File: config.mk
export PLATFORM = asap7
export DESIGN_NAME = counter_seq_ctrl
export DESIGN_NICKNAME = d
export VERILOG_FILES = /design/src/rtl/counter_ctrl_pkg.sv /design/src/rtl/counter_seq_ctrl_tick_prescaler.sv /design/src/rtl/counter_seq_ctrl.sv
export SDC_FILE = /design/constraint.sdc
export NUM_CORES = 1
export LEC_CHECK = 0
export ABC_AREA = 1
export BUFFER_PORTS_ARGS = -buffer_cell BUFx3_ASAP7_75t_R
export CAP_MARGIN = 20
export CELL_PAD_IN_SITES_DETAIL_PLACEMENT = 2
export CELL_PAD_IN_SITES_GLOBAL_PLACEMENT = 2
export CORE_MARGIN = 1
export CORE_UTILIZATION = 33
export CORNER = BC
export DETAILED_ROUTE_END_ITERATION = 12
export PLACE_DENSITY = 0.74
export SLEW_MARGIN = 20
export SYNTH_ARGS = -nofsm -noshare
export SYNTH_HDL_FRONTEND = slang
export SYNTH_SLANG_ARGS = --single-unit
File: constraint.sdc
# times in ps, capacitances in fF
create_clock -name clk -period 180 [get_ports clk]
set_input_delay 36 -clock clk [delete_from_list [all_inputs] [get_ports clk]]
set_output_delay 36 -clock clk [all_outputs]
set_load 10 [all_outputs]
File: src/rtl/counter_ctrl_pkg.sv
// rtl/counter_ctrl_pkg.sv - shared state encoding and reset configuration for counter_seq_ctrl
package counter_ctrl_pkg;

   typedef enum logic [1:0] {
      ST_IDLE = 2'b00,
      ST_RUN  = 2'b01,
      ST_HOLD = 2'b10,
      ST_DONE = 2'b11
   } state_t;

   // Power-up config is a free-running full-range up counter; the limit resets to all ones.
   localparam logic RST_RELOAD = 1'b1;
   localparam logic RST_DOWN   = 1'b0;

   function automatic logic is_busy(input state_t s);
      return (s == ST_RUN) || (s == ST_HOLD);
   endfunction

endpackage

File: src/rtl/counter_seq_ctrl_tick_prescaler.sv
// rtl/counter_seq_ctrl_tick_prescaler.sv - wrapping 0..PRESCALE-1 divider producing the count step strobe
module tick_prescaler #(
   parameter int PRESCALE = 1
) (
   input  logic clk,
   input  logic rst,
   input  logic en,
   input  logic clr,
   output logic step
);

   localparam int CW = (PRESCALE > 1) ? $clog2(PRESCALE) : 1;
   localparam logic [CW-1:0] LAST = CW'(PRESCALE - 1);

   logic [CW-1:0] r_cnt;

   always_ff @(posedge clk or posedge rst) begin
      if (rst) begin
         r_cnt <= '0;
      end else if (clr) begin
         r_cnt <= '0;
      end else if (en) begin
         r_cnt <= (r_cnt == LAST) ? '0 : r_cnt + 1'b1;
      end
   end

   // With PRESCALE=1 the counter never leaves zero, so step is permanently high.
   assign step = (r_cnt == LAST);

endmodule

File: src/rtl/counter_seq_ctrl.sv
// rtl/counter_seq_ctrl.sv - configures, sequences and supervises a prescaled up/down counter
module counter_seq_ctrl
   import counter_ctrl_pkg::*;
#(
   parameter int WIDTH    = 4,
   parameter int PRESCALE = 1
) (
   input  logic             clk,
   input  logic             rst,
   input  logic             cfg_valid,
   output logic             cfg_ready,
   input  logic [WIDTH-1:0] cfg_limit,
   input  logic             cfg_reload,
   input  logic             cfg_down,
   input  logic             start,
   input  logic             pause,
   input  logic             abort,
   input  logic             done_clr,
   output logic [WIDTH-1:0] q,
   output logic             tc,
   output logic             done,
   output logic             busy,
   output logic [1:0]       state
);

   state_t           r_state;
   state_t           w_next;
   logic [WIDTH-1:0] r_limit;
   logic             r_reload;
   logic             r_down;
   logic [WIDTH-1:0] r_q;
   logic             r_tc;
   logic             r_done;

   logic             w_cfg_acc;
   logic             w_busy;
   logic             w_active;
   logic             w_tick;
   logic             w_step;
   logic             w_term;
   logic [WIDTH-1:0] w_s;
   logic [WIDTH-1:0] w_e;
   logic [WIDTH-1:0] w_limit_n;
   logic             w_down_n;
   logic [WIDTH-1:0] w_s_n;

   assign w_busy    = is_busy(r_state);
   assign w_cfg_acc = cfg_valid & ~w_busy;

   // Counting continues in HOLD as soon as pause drops, so a pause of N cycles costs exactly N.
   assign w_active  = w_busy & ~pause;
   assign w_step    = w_active & w_tick & ~abort;

   assign w_s       = r_down ? r_limit : '0;
   assign w_e       = r_down ? '0 : r_limit;
   assign w_term    = w_step & (r_q == w_e);

   // Start value as seen by a start coinciding with a config handshake.
   assign w_limit_n = w_cfg_acc ? cfg_limit : r_limit;
   assign w_down_n  = w_cfg_acc ? cfg_down : r_down;
   assign w_s_n     = w_down_n ? w_limit_n : '0;

   tick_prescaler #(
      .PRESCALE(PRESCALE)
   ) u_prescaler (
      .clk (clk),
      .rst (rst),
      .en  (w_active & ~abort),
      .clr (abort | ~w_busy),
      .step(w_tick)
   );

   always_ff @(posedge clk or posedge rst) begin
      if (rst) begin
         r_state <= ST_IDLE;
      end else begin
         r_state <= w_next;
      end
   end

   always_comb begin
      w_next = r_state;
      if (abort) begin
         w_next = ST_IDLE;
      end else begin
         case (r_state)
            ST_IDLE, ST_DONE: begin
               if (start) begin
                  w_next = ST_RUN;
               end else if (w_cfg_acc) begin
                  w_next = ST_IDLE;
               end
            end
            ST_RUN, ST_HOLD: begin
               if (w_term && !r_reload) begin
                  w_next = ST_DONE;
               end else if (pause) begin
                  w_next = ST_HOLD;
               end else begin
                  w_next = ST_RUN;
               end
            end
            default: w_next = ST_IDLE;
         endcase
      end
   end

   always_comb begin
      busy      = w_busy;
      cfg_ready = ~w_busy;
   end

   always_ff @(posedge clk or posedge rst) begin
      if (rst) begin
         r_limit  <= '1;
         r_reload <= RST_RELOAD;
         r_down   <= RST_DOWN;
      end else if (w_cfg_acc) begin
         r_limit  <= cfg_limit;
         r_reload <= cfg_reload;
         r_down   <= cfg_down;
      end
   end

   always_ff @(posedge clk or posedge rst) begin
      if (rst) begin
         r_q    <= '0;
         r_tc   <= 1'b0;
         r_done <= 1'b0;
      end else begin
         r_tc <= 1'b0;
         if (abort) begin
            r_q <= w_s_n;
         end else if (!w_busy) begin
            if (start || w_cfg_acc) begin
               r_q <= w_s_n;
            end
            if (start || done_clr) begin
               r_done <= 1'b0;
            end
         end else begin
            if (w_step) begin
               if (w_term) begin
                  r_tc <= 1'b1;
                  if (r_reload) begin
                     r_q <= w_s;
                  end
               end else begin
                  r_q <= r_down ? r_q - 1'b1 : r_q + 1'b1;
               end
            end
            // A one-shot completion wins over a simultaneous clear.
            if (w_term && !r_reload) begin
               r_done <= 1'b1;
            end else if (done_clr) begin
               r_done <= 1'b0;
            end
         end
      end
   end

   assign q     = r_q;
   assign tc    = r_tc;
   assign done  = r_done;
   assign state = r_state;

endmodule

==> results.yml, run 1 <==
yosys:
  synth_area_um2: 17.8
  ys_warn_count: 1
  post_synth.cell_area_avg_um2: 0.128
  synth_top_area_share_pct: 29.9
  yosysSeqAreaShare_pct: 29.9
  synth_cells: 139
  synth.area.top_cells: "DFFASRHQNx1, AOI21x1, NAND2x1"
  ys_types: 28
  netlist.top_cell.by_area: "DFFASRHQNx1"
  synth-seq-cells: 14
global_route:
  track_usage_pct: 7.07
  grt-busiest-layer: "M2"
  grt_pass1_wl_um: 750
  gr-usage-m3_pct: 14.9
  grtUsagem2_pct: 15.4
  grt_overflow_total: 0
  grt_start_max_net_pins: 15
  grt_pass1_vias: 1468
  use_m4_pct: 1.78
run_status:
  status: "finished, violations left"
  violations: "setup timing"
floorplanning:
  core_area_um2: 51.2
  die_area_um2: 87.2
  start_util_pct: 34.7
  io_pins: 23
  die_w_um: 9.34
  rows: 26
  chipHeight_um: 9.34
route:
  final_antenna_net_count: 0
  vias_per_cell: 5.37
  first_pass_iters: 2
  drcViolationCount: 0
  detail_route.wl_per_cell_um: 1.78
  drtIter0Drc: 17
  wl_um: 466
  via_count: 1406
clocking:
  cts_num_sinks: 14
  clock-root-buffer: "BUFx2"
  cts_hold_buf: 0
  cts_tree: "done"
  path_clk_slew_ps: 19
  cts_made_buffers: 3
  clk_latency_ps: 32
  clk_path_buf_depth: 2
  htreeDepth: 1
place:
  dp_hpwl_um: 394
  place_inst: 252
  dp_slack_ps: -17.7
  port-buffer-count: 22
  place_congestion: 0.520
power:
  p_int_mw: 0.828
  pwr-share-clk_pct: 3.7
  p_comb_share_pct: 82.2
  vdd_drop_max_v: 0.00909
  p_per_area_mw_per_mm2: 64900
  p_leak_nw: 14.9
  switchingPower_mw: 0.824
  swShare_pct: 49.9
  seqPwrFrac_pct: 14.1
  power_mw: 1.65
job:
  max_cap_violations: 0
setup_path:
  critPathMaxFanout: 5
  end_kind: "register"
  path_delay_family: "buffers and inverters"
  cp.required_ps: 198
  critPathBufInv: 4
  critPathLaunchType: "register"
  path_class: "reg -> reg"
  cp.arrival_ps: 216
  critPathMaxStageDelay_ps: 45
  path_cells: "BUFx3, INVx4, OR2x2, XOR2x2, NAND3x2, BUFx3, BUFx3, AOI21x1, NAND2x1, AOI21x1"
  cpMaxStageDelayCell: "DFFASRHQNx1"
  crit_top_cell: "BUFx3"
final_layout:
  area_delta_synth_final_pct: 43.2
  finalNonFillerCells: 262
  fin_util_pct: 49.7
  drive_above_1_share_pct: 45.7
  final_cell_mix: "BUFx3, INVx1, NAND2x1"
  n_antenna_cell: 0
  final_common_cell: "BUFx3"
  layout.nets: 226
sta:
  fmaxAchievable_mhz: 5060
  worst_pin_slew_ps: 104
  slew_violations: 0
  hold_viol_final: 0
  fin_crit_sh_pct: 110
  relSlewSlack_pct: 67.5
  finalSetupViolations: 9
  min_period_ps: 198
  setup_tns_ps: -102
  rsz0062_at_grt: "true"
  finalClockSkew_ps: 2.16
  setup_ws_ps: -17.8
worst_hold_path:
  worstHoldPathType: "in -> reg"
[metrics by stage]
step / instance area (µm²) / hold slack (ps)
final: 25.5 / 18.1
after global routing: 25.5 / 17.1
after CTS: 25.3 / 17.4
after detailed placement: 24.1 / 49.4
after global placement: 24.1 / 48.6
after floorplan: 18.5 / 40.2
[kinds of logic (layout without fill, tap and decap cells)]
logic type	after synthesis	in the layout	share of synthesized area, %
simple gates	47	47	29.5
buf+inv	36	94	11.4
compound gates	32	32	20.7
flops	14	14	29.9
xor+xnor	8	8	7.22
fa+ha+maj	1	1	1.15
other cells	1	14	0.246
[final timing paths]
kind	slack (ps)	depth (start not counted)	to	start
worst max-delay path	-18	10	q[3]	r_down
worst min-delay path	18	3	r_down	cfg_down
worst max register to register	-18	10	q[3]	r_down
worst min register to register	49	2	done	done
max in group asynchronous	111	2	r_limit[1]	rst
min in group asynchronous	24	2	q[0]	rst
[cell type report]
cell class,count,area (µm²)
Fill cell,369,25.7
Multi-Input combinational cell,88,10.5
Timing Repair Buffer,58,5.66
Sequential cell,14,5.31
Inverter,33,1.60
Tap cell,52,1.52
Tie cell,14,0.612
Clock buffer,3,0.219
[tightest hold or removal path, cell delays in order]
cell and delay [ps]:
BUFx3 10, NOR2x1 8, AOI21x1 9
[power groups by stage]
stage                     clock (mW)  sequential (mW)  combinational, mW
after global placement             0            0.236               1.22
after CTS                     0.0618            0.234               1.34
after floorplan                    0            0.249              0.918
after global routing          0.0643            0.238               1.41
after detailed placement           0            0.239               1.24
final                         0.0609            0.234               1.36
[synth_stat cells (all sizes together)]
master     number
AO21            3
AOI21          13
OAI21           6
AOI22           2
AND2            1
XNOR2           3
OA22            1
OR2             1
INV            33
NOR3            1
NOR2           15
BUF             3
TIEHI           1
NAND2          20
OAI22           1
AND3            4
FA              1
NAND3           5
XOR2            5
DFFASRHQN      14
OA21            6
[layer usage]
| metal | wire length [µm] | part of all wire, % |
|---|---|---|
| M7 | 0 | 0 |
| M6 | 0 | 0 |
| M5 | 16 | 3.4 |
| M4 | 21 | 4.5 |
| M3 | 237 | 51 |
| M2 | 190 | 41 |
[state kept, by name, summed over array words and instances (netlist names)]
signal / cells
done: 1
q: 4
r_down: 1
r_limit: 4
r_reload: 1
state: 2
tc: 1
[what timing repair did]
action	CTS	global route
pin swaps	11	8
setup buffers	6	1
resized for setup	9	4
gates cloned	0	0
endpoints found under the setup margin	8	10
Power figures use the tool's default switching activity.
==> run 2: changes to the inputs <==
Settings changed: CORE_UTILIZATION 33 to 39, PLACE_DENSITY 0.74 to 0.83.
Clock period 180 ps to 235 ps, I/O delays scaled along.
==> results.yml, run 2 (synthesis gave the netlist of run 1 again) <==
floorplanning:
  core_area_um2: 43.4
  io_pins: 23
  die_area_um2: 76.6
  chipHeight_um: 8.75
  rows: 24
  start_util_pct: 41.0
  die_w_um: 8.75
job:
  max_cap_violations: 0
route:
  via_count: 1257
  detail_route.wl_per_cell_um: 1.83
  first_pass_iters: 4
  final_antenna_net_count: 0
  drtIter0Drc: 26
  wl_um: 410
  drcViolationCount: 0
  vias_per_cell: 5.61
final_layout:
  final_cell_mix: "INVx1, BUFx3, NAND2x1"
  n_antenna_cell: 0
  final_common_cell: "INVx1"
  drive_above_1_share_pct: 32.4
  layout.nets: 192
  area_delta_synth_final_pct: 21.4
  fin_util_pct: 49.7
clocking:
  clk_path_buf_depth: 2
  cts_made_buffers: 3
  cts_num_sinks: 14
  cts_tree: "done"
  clock-root-buffer: "BUFx2"
  cts_hold_buf: 0
  clk_latency_ps: 32
  ctsResizeCount: 0
  htreeDepth: 1
  postCtsSetupBuffers: 0
  path_clk_slew_ps: 19
sta:
  rsz0062_at_grt: "false"
  relSlewSlack_pct: 67.7
  setup_tns_ps: 0
  finalSetupViolations: 0
  fmaxAchievable_mhz: 4400
  finalClockSkew_ps: 2.38
  hold_viol_final: 0
  fin_crit_sh_pct: 96.7
  worst_pin_slew_ps: 103
  min_period_ps: 227
  slew_violations: 0
place:
  place_congestion: 0.494
  port-buffer-count: 22
  dp_hpwl_um: 363
setup_path:
  end_kind: "register"
  critPathLaunchType: "register"
  path_class: "reg -> reg"
  cp.required_ps: 254
  critPathMaxFanout: 6
  cp.arrival_ps: 246
run_status:
  status: "finished clean"
global_route:
  grt_pass1_wl_um: 649
  track_usage_pct: 7.03
  grt_start_max_net_pins: 15
  grt_pass1_vias: 1269
  grt_overflow_total: 0
power:
  p_leak_nw: 11.0
  p_per_area_mw_per_mm2: 47800
  vdd_drop_max_v: 0.00591
worst_hold_path:
  worstHoldPathType: "in -> reg"
run 2: cell count changes in the layout (fill, tap and decap cells not counted), sizes merged:
cell	previous run	this run
BUF	61	27
run 2: worst max-delay path, stage by stage (launching register included):
cell	delay, ps
DFFASRHQNx1	57
BUFx3	29
INVx4	11
OR2x2	16
XOR2x2	34
NAND3x2	12
OAI21x1	27
NOR2x1	16
AOI21x1	11
run 2: report_power, final:
part           switching [mW]  internal [mW]  leakage, nW  total [mW]
registers              0.0565          0.143         1.58       0.200
logic                   0.493          0.291         9.34       0.784
clock network          0.0292         0.0174        0.130      0.0466
run 2: area by class of cell:
cell class	instances	area [µm²]
repair buffers	24	2.10
well taps	48	1.40
inverters	33	1.55
fillers	315	21.8
flip-flops and latches	14	5.31
tie cells	14	0.612
clock buffers	3	0.219
multi-input cells	88	10.4
run 2: final timing paths:
path	start	endpoint	slack (ps)	depth (start not counted)
max in group asynchronous	rst	r_limit[0]	155	2
worst min register to register	done	done	50	2
min in group asynchronous	rst	state[0]	33	2
worst max register to register	r_down	q[3]	8	8
worst min-delay path	done_clr	done	31	3
worst max-delay path	r_down	q[3]	8	8
run 2: per-stage QoR:
| stage | setup WS, ps | hold slack (ps) | std cells | cell area [µm²] | power, mW |
|---|---|---|---|---|---|
| 2_1_floorplan | 20.0 | 47.1 | 152 | 18.3 | 0.888 |
| 3_3_place_gp | 19.7 | 48.8 | 221 | 21.4 | 0.974 |
| 3_5_place_dp | 10.7 | 49.5 | 221 | 21.4 | 0.989 |
| 4_1_cts | 9.52 | 28.9 | 224 | 21.6 | 1.04 |
| 5_1_grt | 1.12 | 28.7 | 224 | 21.6 | 1.07 |
| 6_report | 7.87 | 30.6 | 224 | 21.6 | 1.03 |
run 2: metal layers:
metal / GRT usage, % / up-vias / routed length (µm) / part of all wire (%)
M5: 2.53 / 0 / 17 / 4.1
M7: 0 / - / 0 / 0
M3: 14.7 / 74 / 209 / 51
M6: 0 / 0 / 0 / 0
M1: - / 481 / - / -
M4: 1.82 / 19 / 25 / 6.1
M2: 15.0 / 683 / 156 / 38
==> run 3: changes to the inputs <==
Settings changed: ABC_AREA 1 to default, CORE_UTILIZATION 39 to 38, MAX_ROUTING_LAYER from default to M5, PLACE_DENSITY 0.83 to 0.82.
==> results.yml, run 3 <==
floorplanning:
  start_util_pct: 39.8
  rows: 22
  chipHeight_um: 8.18
  die_area_um2: 67.0
  io_pins: 23
  core_area_um2: 36.6
  die_w_um: 8.18
sta:
  setup_ws_ps: 11.9
  finalSetupViolations: 0
  finalClockSkew_ps: 2.05
  holdWs_ps: 20.2
  setup_tns_ps: 0
  min_period_ps: 223
  slew_violations: 0
  worst_pin_slew_ps: 103
  rsz0062_at_grt: "false"
  fmaxAchievable_mhz: 4480
  hold_viol_final: 0
  fin_crit_sh_pct: 94.9
  relSlewSlack_pct: 67.7
setup_path:
  critPathLaunchType: "register"
  path_delay_family: "compound AO/OA/AOI/OAI gates"
  critPathBufInv: 1
  end_kind: "register"
  cpMaxStageDelayCell: "DFFASRHQNx1"
  cp.required_ps: 253
  path_cells: "BUFx3, AO21x1, AO221x2, OR3x1, NAND2x1, AO221x2"
  crit_top_cell: "AO221x2"
  rrSetupSlack_ps: 12
  critPathMaxStageDelay_ps: 48
  path_class: "reg -> reg"
  critPathMaxFanout: 9
  cp.arrival_ps: 242
place:
  place_congestion: 0.562
  placed_area_um2: 18.8
  port-buffer-count: 22
  dp_slack_ps: 16.4
  dp_hpwl_um: 336
  place_inst: 192
final_layout:
  fin_util_pct: 52.1
  layout.nets: 167
  finalNonFillerCells: 195
  drive_above_1_share_pct: 45.0
  final_common_cell: "BUFx3"
  n_antenna_cell: 0
  area_delta_synth_final_pct: 31.1
  stdcell_area_um2: 19.1
  final_cell_mix: "BUFx3, INVx1, DFFASRHQNx1, TIEHIx1, AO21x1"
yosys:
  synth-simple-area-share_pct: 17.6
  ys_top_cells_by_count: "INVx1, DFFASRHQNx1, AO21x1"
  post_synth.cell_area_avg_um2: 0.137
  synth-seq-cells: 14
  yosysSeqAreaShare_pct: 36.5
  synth_cells: 106
  synth_adder_area_share_pct: 1.40
  synth_comb_area_leader: "compound AO/OA/AOI/OAI gates"
  synth_area_um2: 14.5
  synth_most_common_cell: "INVx1"
  synth.area.top_cells: "DFFASRHQNx1, AO21x1, AO221x2"
  async_flop_share_pct: 100
  netlist.top_cell.by_area: "DFFASRHQNx1"
  synth-main-ff-cell: "DFFASRHQNx1"
  ys_warn_count: 1
  ys_types: 34
  synth_top_area_share_pct: 36.5
  synthXorXnorAreaFrac_pct: 3.41
  synth_compound_area_share_pct: 32.2
route:
  drcViolationCount: 0
  wl_um: 400
  drtIter0Drc: 34
  via_count: 1220
  detail_route.wl_per_cell_um: 2.05
  final_antenna_net_count: 0
  vias_per_cell: 6.26
  first_pass_iters: 4
clocking:
  path_clk_slew_ps: 19
  clock-root-buffer: "BUFx2"
  clk_path_buf_depth: 2
  htreeDepth: 1
  clk_latency_ps: 31
  cts_num_sinks: 14
  cts_made_buffers: 3
  postCtsSetupBuffers: 0
  cts_tree: "done"
  ctsResizeCount: 0
  cts_hold_buf: 0
power:
  power_mw: 0.587
  p_comb_share_pct: 68.1
  seqPwrFrac_pct: 24.0
  p_per_area_mw_per_mm2: 30800
  pwr-share-clk_pct: 7.9
  p_leak_nw: 9.78
  swShare_pct: 47.6
  vdd_drop_max_v: 0.00535
  p_int_mw: 0.308
  switchingPower_mw: 0.279
global_route:
  grt_pass1_vias: 1276
  grt_start_max_net_pins: 15
  grt_overflow_total: 0
  grt_pass1_wl_um: 641
  track_usage_pct: 10.1
run_status:
  status: "finished clean"
worst_hold_path:
  worstHoldPathType: "in -> reg"
job:
  max_cap_violations: 0
[run 3: cell count changes after synthesis, moves of 9 or more]
| cell | previous run | this run |
|---|---|---|
| AO21x1 | 3 | 12 |
| AOI21x1 | 13 | 3 |
| INVx1 | 28 | 15 |
| NAND2x1 | 17 | 5 |
| NOR2x1 | 13 | 0 |
[run 3: worst reg2reg max path: cells and delay by family (launching register included)]
kind / cells / stage delay [ps]
buffers and inverters: 1 / 22
AOI/OAI and AO/OA: 3 / 75
and+or+nand+nor: 2 / 65
DFF: 1 / 48
[run 3: final cells by class]
class | count | area [µm²]
Tie cell | 14 | 0.612
Fill cell | 275 | 17.5
Multi-Input combinational cell | 69 | 7.93
Sequential cell | 14 | 5.31
Timing Repair Buffer | 32 | 2.80
Inverter | 19 | 0.904
Tap cell | 44 | 1.28
Clock buffer | 3 | 0.219
[run 3: final timing paths]
check	endpoint	cells past startpoint	start
worst max-delay path	q[3]	6	r_down
worst min-delay path	state[0]	2	abort
worst max register to register	q[3]	6	r_down
worst min register to register	done	2	done
max in group asynchronous	r_limit[3]	2	rst
min in group asynchronous	done	2	rst
[run 3: kinds of logic after synthesis]
group           Yosys count
compound gates           39
buf+inv                  22
xor+xnor                  3
other cells               1
simple gates             26
fa+ha+maj                 1
flops                    14
[run 3: power by group through the flow]
stage / combinational [mW] / clock (mW) / sequential [mW]
after global placement: 0.393 / 0 / 0.142
after global routing: 0.414 / 0.0496 / 0.143
after floorplan: 0.296 / 0 / 0.150
after detailed placement: 0.400 / 0 / 0.143
after CTS: 0.401 / 0.0470 / 0.141
final: 0.400 / 0.0464 / 0.141
[run 3: routing by layer]
metal	track usage, %	wire length, µm	vias to the layer above
M7	-	0	-
M6	-	0	0
M5	2.51	16	0
M4	2.09	23	19
M3	17.1	211	63
M2	15.8	148	687
M1	-	-	451
